This design was run with modified .lib files in place of the original ASAP7 PDK's. Gate delays, capacitances and power were changed (see the excerpt below), so these are not the results of the original ASAP7. The PDK's .lef, .gds and wire RC files are unchanged.

**src/rtl/led_pkg.sv**
```systemverilog
// led_pkg: shared types and reset constants for the LED driver.
//   led_mode_e   - per-channel run-time mode
//   LED_MODE_RST - mode every channel wakes up in
//   LED_DUTY_RST - duty every channel wakes up with
//   clog2_min1   - $clog2 clamped to at least 1 bit
package led_pkg;

  typedef enum logic [1:0] {
    MODE_OFF   = 2'd0,
    MODE_ON    = 2'd1,
    MODE_BLINK = 2'd2,
    MODE_PWM   = 2'd3
  } led_mode_e;

  // ON out of reset so the block behaves as "LED follows sel".
  localparam led_mode_e   LED_MODE_RST = MODE_ON;
  localparam int unsigned LED_DUTY_RST = 0;

  function automatic int unsigned clog2_min1(input int unsigned n);
    return (n > 1) ? $clog2(n) : 1;
  endfunction

endpackage

```
**src/rtl/led_tick_gen.sv**
```systemverilog
// led_tick_gen: shared time base for all LED channels.
//   clk, rst_n  - clock, async active-low reset
//   tick_int    - registered one-cycle tick, every DIV clocks
//   blink_phase - toggles every BLINK_TICKS ticks
//   pwm_cnt     - free-running PWM_BITS counter, advances per tick
// All counters step on the same edge that raises tick_int, so blink_phase
// and pwm_cnt change together with the visible tick.
module led_tick_gen
  import led_pkg::*;
#(
  parameter int unsigned DIV         = 100000,
  parameter int unsigned BLINK_TICKS = 8,
  parameter int unsigned PWM_BITS    = 4
) (
  input  logic                clk,
  input  logic                rst_n,
  output logic                tick_int,
  output logic                blink_phase,
  output logic [PWM_BITS-1:0] pwm_cnt
);

  localparam int unsigned DIV_W = clog2_min1(DIV);
  localparam int unsigned BLK_W = clog2_min1(BLINK_TICKS);

  logic [DIV_W-1:0]    div_cnt_q, div_cnt_d;
  logic [BLK_W-1:0]    blink_cnt_q, blink_cnt_d;
  logic                phase_q, phase_d;
  logic [PWM_BITS-1:0] pwm_cnt_q, pwm_cnt_d;
  logic                tick_q;
  logic                div_wrap, blink_wrap;

  always_comb begin
    div_wrap    = (div_cnt_q == DIV_W'(DIV - 1));
    blink_wrap  = (blink_cnt_q == BLK_W'(BLINK_TICKS - 1));
    div_cnt_d   = div_wrap ? '0 : div_cnt_q + DIV_W'(1);
    blink_cnt_d = blink_cnt_q;
    phase_d     = phase_q;
    pwm_cnt_d   = pwm_cnt_q;
    if (div_wrap) begin
      blink_cnt_d = blink_wrap ? '0 : blink_cnt_q + BLK_W'(1);
      phase_d     = blink_wrap ? ~phase_q : phase_q;
      pwm_cnt_d   = pwm_cnt_q + PWM_BITS'(1);  // wraps naturally
    end
  end

  always_ff @(posedge clk or negedge rst_n) begin
    if (!rst_n) begin
      div_cnt_q   <= '0;
      blink_cnt_q <= '0;
      phase_q     <= 1'b0;
      pwm_cnt_q   <= '0;
      tick_q      <= 1'b0;
    end else begin
      div_cnt_q   <= div_cnt_d;
      blink_cnt_q <= blink_cnt_d;
      phase_q     <= phase_d;
      pwm_cnt_q   <= pwm_cnt_d;
      tick_q      <= div_wrap;
    end
  end

  assign tick_int    = tick_q;
  assign blink_phase = phase_q;
  assign pwm_cnt     = pwm_cnt_q;

endmodule

```
**src/rtl/led_ctrl.sv**
```systemverilog
// led_ctrl: NUM_LEDS-channel LED driver with OFF/ON/BLINK/PWM modes.
//   clk, rst_n - clock, async active-low reset
//   sel        - per-channel gate, led[i] = sel[i] & pattern[i]
//   cfg_we     - one-cycle config write strobe
//   cfg_idx    - channel to write
//   cfg_mode   - new mode (led_mode_e)
//   cfg_duty   - new PWM duty
//   cfg_err    - one-cycle pulse after a write with cfg_idx >= NUM_LEDS
//   tick       - registered time-base tick
//   led        - registered LED drive, active high
module led_ctrl
  import led_pkg::*;
#(
  parameter  int unsigned NUM_LEDS    = 3,
  parameter  int unsigned DIV         = 100000,
  parameter  int unsigned BLINK_TICKS = 8,
  parameter  int unsigned PWM_BITS    = 4,
  localparam int unsigned IDX_W       = clog2_min1(NUM_LEDS)
) (
  input  logic                clk,
  input  logic                rst_n,
  input  logic [NUM_LEDS-1:0] sel,
  input  logic                cfg_we,
  input  logic [IDX_W-1:0]    cfg_idx,
  input  logic [1:0]          cfg_mode,
  input  logic [PWM_BITS-1:0] cfg_duty,
  output logic                cfg_err,
  output logic                tick,
  output logic [NUM_LEDS-1:0] led
);

  logic                tick_int;
  logic                blink_phase;
  logic [PWM_BITS-1:0] pwm_cnt;
  logic [NUM_LEDS-1:0] pattern;
  logic [NUM_LEDS-1:0] led_q;
  logic                cfg_err_q;
  logic                idx_bad;

  led_tick_gen #(
    .DIV         (DIV),
    .BLINK_TICKS (BLINK_TICKS),
    .PWM_BITS    (PWM_BITS)
  ) u_tick_gen (
    .clk         (clk),
    .rst_n       (rst_n),
    .tick_int    (tick_int),
    .blink_phase (blink_phase),
    .pwm_cnt     (pwm_cnt)
  );

  assign idx_bad = (32'(cfg_idx) >= 32'(NUM_LEDS));

  for (genvar i = 0; i < NUM_LEDS; i++) begin : g_ch
    led_mode_e           mode_q, mode_d;
    logic [PWM_BITS-1:0] duty_q, duty_d;
    logic                pat;

    // Out-of-range indices never match any channel, so a bad write is a no-op.
    always_comb begin
      mode_d = mode_q;
      duty_d = duty_q;
      if (cfg_we && (32'(cfg_idx) == 32'(i))) begin
        mode_d = led_mode_e'(cfg_mode);
        duty_d = cfg_duty;
      end
    end

    always_ff @(posedge clk or negedge rst_n) begin
      if (!rst_n) begin
        mode_q <= LED_MODE_RST;
        duty_q <= PWM_BITS'(LED_DUTY_RST);
      end else begin
        mode_q <= mode_d;
        duty_q <= duty_d;
      end
    end

    always_comb begin
      pat = 1'b0;
      case (mode_q)
        MODE_OFF:   pat = 1'b0;
        MODE_ON:    pat = 1'b1;
        MODE_BLINK: pat = blink_phase;
        MODE_PWM:   pat = (pwm_cnt < duty_q);
        default:    pat = 1'b0;
      endcase
    end

    assign pattern[i] = pat;
  end

  always_ff @(posedge clk or negedge rst_n) begin
    if (!rst_n) begin
      led_q     <= '0;
      cfg_err_q <= 1'b0;
    end else begin
      led_q     <= sel & pattern;
      cfg_err_q <= cfg_we & idx_bad;
    end
  end

  assign led     = led_q;
  assign cfg_err = cfg_err_q;
  assign tick    = tick_int;

endmodule

```
**config.mk**
```make
export PLATFORM = asap7
export DESIGN_NAME = led_ctrl
export DESIGN_NICKNAME = d
export VERILOG_FILES = /design/src/rtl/led_pkg.sv /design/src/rtl/led_tick_gen.sv /design/src/rtl/led_ctrl.sv
export SDC_FILE = /design/constraint.sdc
export NUM_CORES = 1
export LEC_CHECK = 0
export BUFFER_PORTS_ARGS = -buffer_cell BUFx2_ASAP7_75t_R
export CAP_MARGIN = 5
export CORE_MARGIN = 0.75
export CORE_UTILIZATION = 54
export CORNER = TC
export DETAILED_ROUTE_END_ITERATION = 6
export PLACE_DENSITY = 0.77
export SLEW_MARGIN = 20
export SYNTH_ARGS = -nofsm -noshare
export SYNTH_HDL_FRONTEND = slang
export SYNTH_SLANG_ARGS = --single-unit
export TC_NLDM_LIB_FILES = /design/modified/asap7sc7p5t_AO_RVT_TT_nldm_211120.lib /design/modified/asap7sc7p5t_INVBUF_RVT_TT_nldm_220122.lib /design/modified/asap7sc7p5t_OA_RVT_TT_nldm_211120.lib /design/modified/asap7sc7p5t_SIMPLE_RVT_TT_nldm_211120.lib /design/modified/asap7sc7p5t_SEQ_RVT_TT_nldm_220123.lib
```
**constraint.sdc**
```tcl
# times in ps, capacitances in fF
create_clock -name clk -period 380 [get_ports clk]
set_input_delay 76 -clock clk [delete_from_list [all_inputs] [get_ports clk]]
set_output_delay 76 -clock clk [all_outputs]
set_load 1 [all_outputs]
```
**asap7_excerpts/config.mk**
```make
# Some lines of asap7/config.mk
# A value set with ?= is a default, which the design's own settings replace.
export DONT_USE_CELLS          = *x1p*_ASAP7* *xp*_ASAP7*
export DONT_USE_CELLS          += SDF* ICG*
export MIN_ROUTING_LAYER       ?= M2
export MIN_CLK_ROUTING_LAYER   ?= M4
export MAX_ROUTING_LAYER       ?= M7
```
**asap7_excerpts/tech.lef**
```lef
# Some lines of asap7/lef/asap7_tech_1x_201209.lef
LAYER M2
  TYPE ROUTING ;
  DIRECTION HORIZONTAL ;
  WIDTH 0.018 ;
  PITCH 0.045 0.036 ;
END M2
LAYER M3
  TYPE ROUTING ;
  DIRECTION VERTICAL ;
  PITCH 0.036 ;
  WIDTH 0.018 ;
END M3
LAYER M4
  TYPE ROUTING ;
  DIRECTION HORIZONTAL ;
  PITCH 0.048 ;
  WIDTH 0.024 ;
END M4
LAYER M5
  TYPE ROUTING ;
  DIRECTION VERTICAL ;
  PITCH 0.048 ;
  WIDTH 0.024 ;
END M5
LAYER M6
  TYPE ROUTING ;
  DIRECTION HORIZONTAL ;
  PITCH 0.064 ;
  WIDTH 0.032 ;
END M6
LAYER M7
  TYPE ROUTING ;
  DIRECTION VERTICAL ;
  PITCH 0.064 ;
  WIDTH 0.032 ;
  TYPE ROUTING ;
  DIRECTION VERTICAL ;
END M7
# Some lines of asap7/lef/asap7sc7p5t_28_R_1x_220121a.lef
SITE asap7sc7p5t
  CLASS CORE ;
  SIZE 0.054 BY 0.270 ;
END asap7sc7p5t
```
**asap7_excerpts/setRC.tcl**
```tcl
# Some lines of asap7/setRC.tcl
# Resistance in kohm and capacitance in fF, per um of wire. Final timing uses extracted values instead.
set_layer_rc -layer M2 -resistance 4.62311E-02 -capacitance 1.84542E-01
set_layer_rc -layer M3 -resistance 3.63251E-02 -capacitance 1.53955E-01
set_layer_rc -layer M4 -resistance 2.03083E-02 -capacitance 1.89434E-01
set_layer_rc -layer M5 -resistance 1.93005E-02 -capacitance 1.71593E-01
set_layer_rc -layer M6 -resistance 1.18619E-02 -capacitance 1.76146E-01
set_layer_rc -layer M7 -resistance 1.25311E-02 -capacitance 1.47030E-01
set_wire_rc -signal -resistance 3.23151E-02 -capacitance 1.73323E-01
set_wire_rc -clock -resistance 5.13971E-02 -capacitance 1.44549E-01
```
**asap7_excerpts/modified/cells.lib**
```liberty
/* modified .lib: these are not the original PDK's values */
/* An excerpt, not the whole library; the values are the modified ones that the flow read. It holds,
   for a selection of cell families, the type with the most total area after synthesis of run 1.
   Some cells of the worst setup path after synthesis of run 1 are included. Delay tables are given
   for some arcs of that path, cut to the rows and columns near its slews and loads. The other
   tables are samples, cut to their first index points. Units and nominal conditions, the same in
   each file, are given once. Other cells, attributes and tables are omitted. */
/* /design/modified/asap7sc7p5t_AO_RVT_TT_nldm_211120.lib (modified) */
library (asap7sc7p5t_AO_RVT_TT_nldm_211120) {
  delay_model : table_lookup;
  capacitive_load_unit (1,ff);
  leakage_power_unit : "1pW";
  time_unit : "1ps";
  voltage_unit : "1V";
  nom_voltage : 0.7;
  lu_table_template (delay_template_7x7_x1) {
    variable_1 : input_net_transition;
    variable_2 : total_output_net_capacitance;
  }
  cell (AO21x1_ASAP7_75t_R) {
    area : 0.08748;
    leakage_power () {
      value : 54.5999;
    }
    pin (Y) {
      direction : output;
      function : "(A1 * A2) + (B)";
    }
    pin (A1) {
      direction : input;
      capacitance : 0.533784;
    }
    pin (A2) {
      direction : input;
      capacitance : 0.547219;
    }
    pin (B) {
      direction : input;
      capacitance : 0.547908;
    }
  }
  cell (AOI21x1_ASAP7_75t_R) {
    area : 0.11664;
    pin (Y) {
      direction : output;
      function : "(!A1 * !B) + (!A2 * !B)";
      timing () {
        related_pin : "A2";
        timing_sense : negative_unate;
        timing_type : combinational;
        cell_rise (delay_template_7x7_x1) {
          index_1 ("20, 40, 80");
          index_2 ("0.36, 0.72");
          values ( \
            "15.9604, 18.0689", \
            "20.0631, 22.6258", \
            "25.657, 29.0844" \
          );
        }
      }
    }
    pin (A1) {
      direction : input;
      capacitance : 1.06802;
    }
    pin (A2) {
      direction : input;
      capacitance : 0.924757;
    }
    pin (B) {
      direction : input;
      capacitance : 1.089;
    }
  }
}
/* /design/modified/asap7sc7p5t_INVBUF_RVT_TT_nldm_220122.lib (modified) */
library (asap7sc7p5t_INVBUF_RVT_TT_nldm_211120) {
  lu_table_template (delay_template_7x7_x1) {
    variable_1 : input_net_transition;
    variable_2 : total_output_net_capacitance;
  }
  power_lut_template (power_template_7x7_x1) {
    variable_1 : input_transition_time;
    variable_2 : total_output_net_capacitance;
  }
  cell (BUFx2_ASAP7_75t_R) {
    area : 0.0729;
    leakage_power () {
      value : 54.5704;
    }
    pin (Y) {
      direction : output;
      function : "A";
    }
    pin (A) {
      direction : input;
      capacitance : 0.528936;
    }
  }
  cell (BUFx6f_ASAP7_75t_R) {
    area : 0.1458;
    pin (Y) {
      direction : output;
      function : "A";
      timing () {
        related_pin : "A";
        timing_sense : positive_unate;
        timing_type : combinational;
        cell_fall (delay_template_7x7_x1) {
          index_1 ("20, 40, 80");
          index_2 ("5.76, 11.52, 23.04");
          values ( \
            "34.514, 40.0526, 49.9097", \
            "43.5154, 49.2465, 59.1844", \
            "56.0266, 61.9968, 72.1921" \
          );
        }
      }
    }
    pin (A) {
      direction : input;
      capacitance : 1.19084;
    }
  }
  cell (INVx1_ASAP7_75t_R) {
    area : 0.04374;
    leakage_power () {
      value : 30.6953;
    }
    pin (Y) {
      direction : output;
      function : "!A";
      timing () {
        related_pin : "A";
        timing_sense : negative_unate;
        timing_type : combinational;
        cell_rise (delay_template_7x7_x1) {
          index_1 ("5, 10");
          index_2 ("0.72, 1.44");
          values ( \
            "7.11436, 10.1365", \
            "8.96034, 11.9644" \
          );
        }
      }
      internal_power () {
        related_pin : "A";
        rise_power (power_template_7x7_x1) {
          index_1 ("5, 10, 20");
          index_2 ("0.72, 1.44");
          values ( \
            "0.0838874, 0.0860823", \
            "0.0802035, 0.0822742", \
            "0.0789118, 0.0802208" \
          );
        }
      }
    }
    pin (A) {
      direction : input;
      capacitance : 0.731515;
    }
  }
}
/* /design/modified/asap7sc7p5t_OA_RVT_TT_nldm_211120.lib (modified) */
library (asap7sc7p5t_OA_RVT_TT_nldm_211120) {
  lu_table_template (delay_template_7x7_x1) {
    variable_1 : input_net_transition;
    variable_2 : total_output_net_capacitance;
  }
  cell (OA21x2_ASAP7_75t_R) {
    area : 0.10206;
    leakage_power () {
      value : 71.1288;
    }
    pin (Y) {
      direction : output;
      function : "(A1 * B) + (A2 * B)";
      timing () {
        related_pin : "A1";
        timing_sense : positive_unate;
        timing_type : combinational;
        cell_rise (delay_template_7x7_x1) {
          index_1 ("5, 10, 20");
          index_2 ("1.44, 2.88");
          values ( \
            "23.3487, 27.4311", \
            "25.0323, 29.1119", \
            "28.6966, 32.7143" \
          );
        }
      }
    }
    pin (A1) {
      direction : input;
      capacitance : 0.704449;
    }
    pin (A2) {
      direction : input;
      capacitance : 0.742812;
    }
    pin (B) {
      direction : input;
      capacitance : 0.727271;
    }
  }
}
/* /design/modified/asap7sc7p5t_SIMPLE_RVT_TT_nldm_211120.lib (modified) */
library (asap7sc7p5t_SIMPLE_RVT_TT_nldm_211120) {
  lu_table_template (delay_template_7x7_x1) {
    variable_1 : input_net_transition;
    variable_2 : total_output_net_capacitance;
  }
  power_lut_template (power_template_7x7_x1) {
    variable_1 : input_transition_time;
    variable_2 : total_output_net_capacitance;
  }
  cell (AND3x1_ASAP7_75t_R) {
    area : 0.08748;
    leakage_power () {
      value : 52.3952;
    }
    pin (Y) {
      direction : output;
      function : "(A * B * C)";
      timing () {
        related_pin : "A";
        timing_sense : positive_unate;
        timing_type : combinational;
        cell_rise (delay_template_7x7_x1) {
          index_1 ("5, 10");
          index_2 ("0.72, 1.44");
          values ( \
            "22.3413, 26.1993", \
            "23.663, 27.5693" \
          );
        }
      }
    }
    pin (A) {
      direction : input;
      capacitance : 0.613345;
    }
    pin (B) {
      direction : input;
      capacitance : 0.575136;
    }
    pin (C) {
      direction : input;
      capacitance : 0.574382;
    }
  }
  cell (NAND2x1_ASAP7_75t_R) {
    area : 0.08748;
    leakage_power () {
      value : 46.5301;
    }
    pin (Y) {
      direction : output;
      function : "(!A) + (!B)";
      timing () {
        related_pin : "A";
        timing_sense : negative_unate;
        timing_type : combinational;
        cell_rise (delay_template_7x7_x1) {
          index_1 ("5, 10");
          index_2 ("0.72, 1.44, 2.88");
          values ( \
            "15.0468, 19.3449, 27.7281", \
            "17.5341, 21.9733, 30.3285" \
          );
        }
      }
    }
    pin (A) {
      direction : input;
      capacitance : 1.0793;
    }
    pin (B) {
      direction : input;
      capacitance : 1.07946;
    }
  }
  cell (NOR2x1_ASAP7_75t_R) {
    area : 0.08748;
    leakage_power () {
      value : 53.3408;
    }
    pin (Y) {
      direction : output;
      function : "(!A * !B)";
      timing () {
        related_pin : "A";
        timing_sense : negative_unate;
        timing_type : combinational;
        cell_rise (delay_template_7x7_x1) {
          index_1 ("5, 10, 20");
          index_2 ("0.72, 1.44");
          values ( \
            "10.2557, 13.356", \
            "11.9173, 15.042", \
            "14.5553, 18.0323" \
          );
        }
      }
    }
    pin (A) {
      direction : input;
      capacitance : 1.00136;
    }
    pin (B) {
      direction : input;
      capacitance : 1.01718;
    }
  }
  cell (OR3x1_ASAP7_75t_R) {
    area : 0.08748;
    leakage_power () {
      value : 77.0535;
    }
    pin (Y) {
      direction : output;
      function : "(A) + (B) + (C)";
      timing () {
        related_pin : "C";
        timing_sense : positive_unate;
        timing_type : combinational;
        cell_fall (delay_template_7x7_x1) {
          index_1 ("10, 20, 40");
          index_2 ("0.72, 1.44");
          values ( \
            "47.0999, 52.9267", \
            "50.4833, 56.302", \
            "56.4576, 62.3337" \
          );
        }
      }
    }
    pin (A) {
      direction : input;
      capacitance : 0.680235;
    }
    pin (B) {
      direction : input;
      capacitance : 0.636021;
    }
    pin (C) {
      direction : input;
      capacitance : 0.63635;
    }
  }
  cell (OR4x1_ASAP7_75t_R) {
    area : 0.10206;
    pin (Y) {
      direction : output;
      function : "(A) + (B) + (C) + (D)";
      timing () {
        related_pin : "D";
        timing_sense : positive_unate;
        timing_type : combinational;
        cell_fall (delay_template_7x7_x1) {
          index_1 ("20, 40");
          index_2 ("0.72, 1.44, 2.88");
          values ( \
            "64.0694, 70.6775, 81.365", \
            "69.5971, 76.186, 86.8194" \
          );
        }
      }
    }
    pin (A) {
      direction : input;
      capacitance : 0.685601;
    }
    pin (B) {
      direction : input;
      capacitance : 0.634633;
    }
    pin (C) {
      direction : input;
      capacitance : 0.629944;
    }
    pin (D) {
      direction : input;
      capacitance : 0.652317;
    }
  }
  cell (OR5x1_ASAP7_75t_R) {
    area : 0.11664;
    pin (Y) {
      direction : output;
      function : "(A) + (B) + (C) + (D) + (E)";
      timing () {
        related_pin : "E";
        timing_sense : positive_unate;
        timing_type : combinational;
        cell_fall (delay_template_7x7_x1) {
          index_1 ("40, 80");
          index_2 ("0.72, 1.44, 2.88");
          values ( \
            "83.6655, 91.02, 102.797", \
            "91.518, 99.0086, 110.95" \
          );
        }
      }
    }
    pin (A) {
      direction : input;
      capacitance : 0.59416;
    }
    pin (B) {
      direction : input;
      capacitance : 0.540117;
    }
    pin (C) {
      direction : input;
      capacitance : 0.538207;
    }
    pin (D) {
      direction : input;
      capacitance : 0.538931;
    }
    pin (E) {
      direction : input;
      capacitance : 0.581836;
    }
  }
  cell (TIEHIx1_ASAP7_75t_R) {
    area : 0.04374;
    leakage_power () {
      value : 0.350733;
    }
    pin (H) {
      direction : output;
      function : "1";
    }
  }
  cell (XNOR2x2_ASAP7_75t_R) {
    area : 0.16038;
    leakage_power () {
      value : 158.48;
    }
    pin (Y) {
      direction : output;
      function : "(A * B) + (!A * !B)";
      timing () {
        related_pin : "A";
        timing_sense : positive_unate;
        timing_type : combinational;
        when : "B";
        cell_rise (delay_template_7x7_x1) {
          index_1 ("5, 10, 20");
          index_2 ("1.44, 2.88, 5.76");
          values ( \
            "21.0035, 24.5481, 30.6354", \
            "22.1109, 25.655, 31.7435", \
            "24.2671, 27.7996, 33.8654" \
          );
        }
      }
      internal_power () {
        related_pin : "B";
        when : "!A";
        rise_power (power_template_7x7_x1) {
          index_1 ("5, 10, 20");
          index_2 ("1.44, 2.88");
          values ( \
            "0.553351, 0.562208", \
            "0.548877, 0.557367", \
            "0.542289, 0.550779" \
          );
        }
      }
    }
    pin (A) {
      direction : input;
      capacitance : 0.826757;
    }
    pin (B) {
      direction : input;
      capacitance : 0.799296;
    }
  }
}
/* /design/modified/asap7sc7p5t_SEQ_RVT_TT_nldm_220123.lib (modified) */
library (asap7sc7p5t_SEQ_RVT_TT_nldm_220123) {
  lu_table_template (delay_template_7x7) {
    variable_1 : input_net_transition;
    variable_2 : total_output_net_capacitance;
  }
  power_lut_template (passive_power_template_7x1) {
    variable_1 : input_transition_time;
  }
  cell (DFFASRHQNx1_ASAP7_75t_R) {
    area : 0.37908;
    leakage_power () {
      value : 155.82;
    }
    pin (QN) {
      direction : output;
      function : "IQN";
      timing () {
        related_pin : "CLK";
        timing_sense : non_unate;
        timing_type : rising_edge;
        cell_fall (delay_template_7x7) {
          index_1 ("5, 10");
          index_2 ("1.44, 2.88, 5.76");
          values ( \
            "65.6903, 75.9542, 91.1292", \
            "67.6394, 77.9083, 93.0832" \
          );
        }
      }
    }
    pin (CLK) {
      direction : input;
      capacitance : 0.416609;
      internal_power () {
        when : "(!D * !RESETN * !SETN * !QN)";
        rise_power (passive_power_template_7x1) {
          index_1 ("5, 10");
          values ( \
            "0.250993, 0.248262" \
          );
        }
      }
    }
    pin (D) {
      direction : input;
      capacitance : 0.505511;
    }
    pin (RESETN) {
      direction : input;
      capacitance : 0.665811;
    }
    pin (SETN) {
      direction : input;
      capacitance : 0.971505;
    }
    ff (IQN,IQNN) {
      clear : "!SETN";
      clocked_on : "CLK";
      next_state : "!D";
      preset : "!RESETN";
    }
  }
}
```
The following results are with the modified .lib, not the original.
[The excerpt's cells in the synthesized netlist of run 1]
Cells by type
  DFFASRHQNx1: count 48, total area 18.196 sq um
  XNOR2x2: count 10, total area 1.604 sq um
  INVx1: count 31, total area 1.356 sq um
  OA21x2: count 13, total area 1.327 sq um
  AO21x1: count 14, total area 1.225 sq um
  OR3x1: count 13, total area 1.137 sq um
  OR4x1: count 11, total area 1.123 sq um
  AND3x1: count 12, total area 1.050 sq um
  NOR2x1: count 12, total area 1.050 sq um
  BUFx2: count 8, total area 0.583 sq um
  NAND2x1: count 5, total area 0.437 sq um
  OR5x1: count 3, total area 0.350 sq um
  AOI21x1: count 2, total area 0.233 sq um
  BUFx6f: count 1, total area 0.146 sq um
  TIEHIx1: count 1, total area 0.044 sq um
  types not in the excerpt (11): count 46, total area 5.220 sq um
  total: count 230, total area 35.079 sq um

[Slew, load and delay along the worst setup path after synthesis of run 1]
Ideal clock, no wire load.
Launch
  path type: register to register
  clock arrival at the launching flip-flop: 0.0 ps
Arc by arc
  DFFASRHQNx1: pins CLK->QN, transitions rise->fall, input transition 0.0 ps, fanout 4, load capacitance 3.46 fF, cell delay 77.1 ps
  OR5x1: pins E->Y, transitions fall->fall, input transition 47.3 ps, fanout 3, load capacitance 2.46 fF, cell delay 100.8 ps
  BUFx6f: pins A->Y, transitions fall->fall, input transition 47.1 ps, fanout 10, load capacitance 7.46 fF, cell delay 47.4 ps
  OR3x1: pins C->Y, transitions fall->fall, input transition 21.3 ps, fanout 1, load capacitance 0.65 fF, cell delay 50.3 ps
  OR4x1: pins D->Y, transitions fall->fall, input transition 20.2 ps, fanout 1, load capacitance 0.92 fF, cell delay 66.0 ps
  AOI21x1: pins A2->Y, transitions fall->rise, input transition 25.7 ps, fanout 1, load capacitance 0.51 fF, cell delay 18.0 ps
End of the path
  arrival time: 359.6 ps
  data required time: 347.8 ps
  setup slack: -11.8 ps

The following results are with the modified .lib, not the original.
==> out/results.tsv, run 1 <==
stage	metric	value	unit
place	routabilityCongestion	0.562	
grt	grt_pass1_wl	941	µm
yosys	synthCells	230	
die	io_pins	19	
yosys	synth_cell_types	26	
setup_path	crit_fanout	6	
clock_tree	clock_sinks	48	
grt	grt_pass1_vias	2070	
run_status	violations	setup timing	
die	start_util	55.7	%
die	chipHeight	9.56	µm
clock_tree	post_cts_resized	0	
yosys	netlist.area_leader.share	51.9	%
setup_path	required	444	ps
power_and_ir_drop	cellPowerDensity	5770	nW/µm²
place	io_buffers	18	
setup_path	cp.arrival	447	ps
route	ant_nets	0	
route	vias	2360	
sta	hold_viol	0	
sta	period_needed	382	ps
sta	setup_viol	2	
grt	grt_usage	8.07	%
route	drc	0	
finish	syn_to_final_growth	20.5	%
sta	worst_pin_slew	148	ps
route	viasPerCell	6.28	
power_and_ir_drop	irDropWorstVdd	1.73	mV
yosys	synth_seq_cells	48	
clock_tree	clk_pin_slew	59	ps
grt	overflow	0	
yosys	yosys-top-cells-area	DFFASRHQNx1, XNOR2x2, INVx1	
die	fp-row-count	29	
finish	most-common-layout-cells	DFFASRHQNx1, TIEHIx1, INVx1	
die	die_w	9.56	µm
yosys	avgSynthCellArea	0.153	µm²
yosys	synth_top_area_cell	DFFASRHQNx1	
clock_tree	cts-root-buf	BUFx2	
place	dp_hpwl	425	µm
yosys	syn_area	35.1	µm²
power_and_ir_drop	p_total	0.000244	W
clock_tree	cts.htree.levels	2	
route	wire_per_inst	1.50	µm
sta	post-route-period-util	101	%
route	wl_m3	270	µm
route	wl_m2	237	µm
setup_path	critPathSlowestCell	OR5x1	
power_and_ir_drop	power_leakage	16.1	nW
setup_path	path_class	register to register	
setup_path	worstPathCellList	OR5x1 > BUFx6f > OR4x1 > BUFx3 > NAND2x1 > AND3x1	
route	m4_length	45	µm
sta	setup_ws	-2.37	ps
setup_path	crit_path_max_incr_delay	86	ps
route	drt_first_pass_iters	3	
flow_run	max_cap_violations	0	
finish	antenna_cells	0	
route	routed_wl	565	µm
finish	nFillCells	346	
run_status	status	finished with violations	
clock_tree	clockBufferDepth	2	
finish	layout.nets	331	
grt	grt_max_degree	24	
place	placed_cells	363	
die	core	63.0	µm²
yosys	yosysWarnings	1	
finish	layout.cells.non_filler	376	
sta	rsz0062_at_grt	true	
hold_path	worstHoldPathType	input pin to register	
finish	multi_input_comb_area	14.7	µm²
sta	skew	8.20	ps
die	dieArea	91.4	µm²
clock_tree	tritoncts	built	
sta	max_slew_margin	53.9	%
finish	final_core_util	67.1	%
setup_path	endpoint_kind	register	
finish	seq_area	18.2	µm²
clock_tree	cts_buffers	5	
setup_path	cp-start-kind	register	
sta	slew_viol_final	0	
sta	setup-tns-final	-3.00	ps
sta	max_freq	2620	MHz
yosys	synth-seq-area-share	51.9	%
route	drt-initial-drc-count	68	
finish	drive_gt1_share	31.1	%
clock_tree	clk_latency	85	ps
final timing paths:
path                                           start                         to  slack [ps]  cells past startpoint
max                          u_tick_gen.div_cnt_q[0]   u_tick_gen.div_cnt_q[10]          -2                      6
min                                       cfg_idx[1]                    cfg_err           6                      2
max reg2reg                  u_tick_gen.div_cnt_q[0]   u_tick_gen.div_cnt_q[10]          -2                      6
min reg2reg                u_tick_gen.blink_cnt_q[2]  u_tick_gen.blink_cnt_q[2]          68                      1
max in group asynchronous                      rst_n      u_tick_gen.pwm_cnt[0]         257                      2
min in group asynchronous                      rst_n  u_tick_gen.blink_cnt_q[1]           9                      1
through the flow:
stage	hold WS (ps)	setup slack, ps	area [µm²]
2_1_floorplan	45.9	-2.24	37.1
3_3_place_gp	69.5	3.96	41.1
3_5_place_dp	69.6	-1.49	41.1
4_1_cts	4.13	-1.21	42.1
5_1_grt	1.37	-11.8	42.3
6_report	5.94	-2.37	42.3
cell families after synthesis:
kind of cell           after synthesis  synth area share (%)
XOR/XNOR                            14                  6.40
buffers and inverters               41                  6.11
AO/OA/AOI/OAI                       50                  15.4
flip-flops                          48                  51.9
AND/OR/NAND/NOR                     76                  20.1
other                                1                 0.125
cells in the mapped netlist, drive strengths merged:
cell type  number
XNOR2          10
TIEHI           1
OR5             3
AO21           14
NOR2           12
BUF             9
AND4            7
AO22            3
OR2             3
XOR2            4
OA211           8
DFFASRHQN      48
OR3            13
AND3           12
NAND2           5
AOI21           2
OR4            12
AND2            8
INV            32
OA221           1
OA21           13
AND5            1
OAI21           9
power by group:
group	switching (W)	internal, W
sequential	0.00000843	0.000110
clock	0.0000437	0.0000310
combinational	0.0000258	0.0000247
total	0.0000779	0.000166
state kept, by name, summed over array words and instances (netlist names):
| register | flops |
|---|---|
| g_ch.mode_q | 6 |
| cfg_err | 1 |
| led | 3 |
| u_tick_gen.pwm_cnt | 4 |
| u_tick_gen.div_cnt_q | 17 |
| u_tick_gen.blink_cnt_q | 3 |
| u_tick_gen.tick_int | 1 |
| u_tick_gen.blink_phase | 1 |
| g_ch.duty_q | 12 |
final cells by class:
cell class                 instances  area share [%]
sequential                        48            43.1
multi-input combinational        140            34.8
tie                               48            4.97
clock inverter                     1           0.138
tap                               58            4.00
inverter                          32            3.35
clock buffer                       7            1.52
timing repair buffer              42            8.18
worst max-delay path, delay by kind of cell (launching register included):
family / cells / cell delay [ps]
buffers and inverters: 2 / 84
AND/OR/NAND/NOR: 4 / 196
flip-flops: 1 / 81
per-layer routing:
layer	up-vias	part of all wire, %	global-route usage, %
M2	1311	42	20.8
M4	17	8.0	2.16
M7	-	0	0
M5	0	1.9	1.92
M6	0	0	0
M1	911	-	-
M3	121	48	14.9
timing repair:
action / in CTS / in global routing
endpoints found under the setup margin: 2 / 8
cloned: 1 / 0
hold buffers: 0 / 0
setup buffers: 2 / 2
pin swaps: 4 / 3
Power figures use the tool's default switching activity.
==> inputs of run 2 (changes only) <==
- CORE_UTILIZATION: 54 -> 44
- CTS_BUF_LIST: default -> BUFx4_ASAP7_75t_R
- PLACE_DENSITY: 0.77 -> 0.66
The following results are with the modified .lib, not the original.
==> out/results.tsv, run 2 (same netlist as run 1, synthesis figures left out) <==
stage	metric	value	unit	change
run_status	status	finished, final reports clean		
clock_tree	cts.htree.levels	2		unchanged
finish	syn_to_final_growth	19.6	%	
die	core	77.0	µm²	+22%
power_and_ir_drop	cellPowerDensity	5690	nW/µm²	-1.5%
grt	grt_pass1_vias	2113		+2.1%
finish	most-common-layout-cells	DFFASRHQNx1, TIEHIx1, INVx1		
flow_run	max_cap_violations	0		unchanged
clock_tree	cts-root-buf	BUFx4		
place	io_buffers	18		unchanged
clock_tree	clk_latency	85	ps	about the same
route	drt_first_pass_iters	2		-1
route	drt-initial-drc-count	87		+28%
route	viasPerCell	6.21		-1.1%
die	die_w	10.4	µm	+9.1%
finish	final_area	42.0	µm²	-0.69%
finish	nFillCells	433		+25%
sta	setup_ws	1.27	ps	+3.64 ps
finish	seq_area	18.2	µm²	unchanged
sta	hold_viol	0		unchanged
place	pre_cts_ws	0.936	ps	+2.42 ps
setup_path	crit_fanout	11		+5
setup_path	cp.arrival	448	ps	about the same
sta	post-route-period-util	99.7	%	-0.96 points
clock_tree	clock_sinks	48		unchanged
clock_tree	tritoncts	built		
finish	layout.nets	327		-1.2%
sta	rsz0062_at_grt	true		
setup_path	startpoint	u_tick_gen.div_cnt_q[3]		
clock_tree	cts_buffers	5		unchanged
clock_tree	post_cts_resized	0		unchanged
sta	slew_viol_final	0		unchanged
finish	top_regs	u_tick_gen.div_cnt_q x17, g_ch.duty_q x12, g_ch.mode_q x6		
hold_path	min_from	cfg_idx[1]		
finish	antenna_cells	0		unchanged
grt	grt_usage	6.88	%	-1.2 points
route	drc	0		unchanged
setup_path	r2r-start	u_tick_gen.div_cnt_q[3]		
place	routabilityCongestion	0.538		-4.1%
sta	skew	4.75	ps	-3.45 ps
route	ant_nets	0		unchanged
clock_tree	clk_pin_slew	35	ps	-24 ps
route	wire_per_inst	1.53	µm	+1.9%
finish	largest_reg_flops	17		unchanged
setup_path	path_class	register to register		
setup_path	endpoint_kind	register		
route	routed_wl	576	µm	+1.9%
sta	worst_pin_slew	162	ps	+14.1 ps
die	start_util	45.6	%	-10 points
finish	final_core_util	54.5	%	-13 points
die	chipHeight	10.4	µm	+9.1%
setup_path	required	449	ps	+5 ps
die	fp-row-count	32		+10%
place	dp_hpwl	434	µm	+2.3%
finish	multi_input_comb_area	14.7	µm²	unchanged
place	placed_area	41.2	µm²	+0.21%
power_and_ir_drop	irDropWorstVdd	1.73	mV	+0.42%
clock_tree	clockBufferDepth	2		unchanged
sta	max_freq	2640	MHz	+0.96%
power_and_ir_drop	p_total	0.000239	W	-2.1%
hold_path	worstHoldPathType	input pin to register		
finish	top_register	u_tick_gen.div_cnt_q		
clock_tree	cts_hold_buf	0		unchanged
sta	max_slew_margin	49.5	%	-4.4 points
sta	setup_viol	0		-2
grt	overflow	0		unchanged
setup_path	cp-start-kind	register		
power_and_ir_drop	power_leakage	15.8	nW	-2.2%
route	vias	2334		-1.1%
sta	period_needed	379	ps	-3.64 ps
die	dieArea	109	µm²	+19%
die	io_pins	19		unchanged
grt	grt_max_degree	26		+8.3%
finish	drive_gt1_share	29.8	%	-1.3 points
grt	grt_pass1_wl	968	µm	+2.9%
==> run 2: cell type report <==
cell class | count | share of cell area, %
sequential | 48 | 43.4
inverter | 32 | 3.37
clock buffer | 5 | 1.22
tie | 48 | 5.00
clock inverter | 1 | 0.139
multi-input combinational | 140 | 35.0
timing repair buffer | 38 | 7.44
tap | 64 | 4.45
==> run 2: what timing repair did <==
item,4_1_cts,5_1_grt
pin swaps,1,0
endpoints found under the hold margin,0,0
setup buffers,1,1
endpoints found under the setup margin,2,2
==> run 2: per-stage QoR <==
step / hold WS [ps] / setup TNS [ps] / instances
global placement: 68.6 / 0 / 368
detailed placement: 68.5 / 0 / 368
floorplan: 45.9 / -3.43 / 277
finish: 13.1 / 0 / 376
CTS: 12.0 / 0 / 375
global route: 9.68 / -12.5 / 376
==> run 2: path summary, 6_finish.rpt <==
kind | to | depth (start not counted) | slack, ps
max in group asynchronous | u_tick_gen.div_cnt_q[0] | 2 | 246
worst min register to register | u_tick_gen.blink_cnt_q[2] | 1 | 67
worst max-delay path | u_tick_gen.div_cnt_q[14] | 5 | 1
worst max register to register | u_tick_gen.div_cnt_q[14] | 5 | 1
min in group asynchronous | u_tick_gen.div_cnt_q[10] | 1 | 15
worst min-delay path | cfg_err | 2 | 13
==> run 2: power breakdown <==
group / internal, W / leakage (nW) / total, W / switching [W]
combinational: 0.0000247 / 11.3 / 0.0000505 / 0.0000257
sequential: 0.000110 / 4.15 / 0.000119 / 0.00000838
clock: 0.0000275 / 0.269 / 0.0000693 / 0.0000418
total: 0.000163 / 15.8 / 0.000239 / 0.0000759
==> run 2: layer usage <==
layer	global-route usage [%]	wire, µm
M6	0	0
M4	2.11	40
M7	0	0
M5	1.50	11
M2	17.3	252
M3	12.8	272
==> run 2: critical path: stages (launching register included) <==
cell,delay [ps]
DFFASRHQNx1,75
OR5x1,87
BUFx6f,42
OR4x1,67
OR3x1,59
XNOR2x2,31
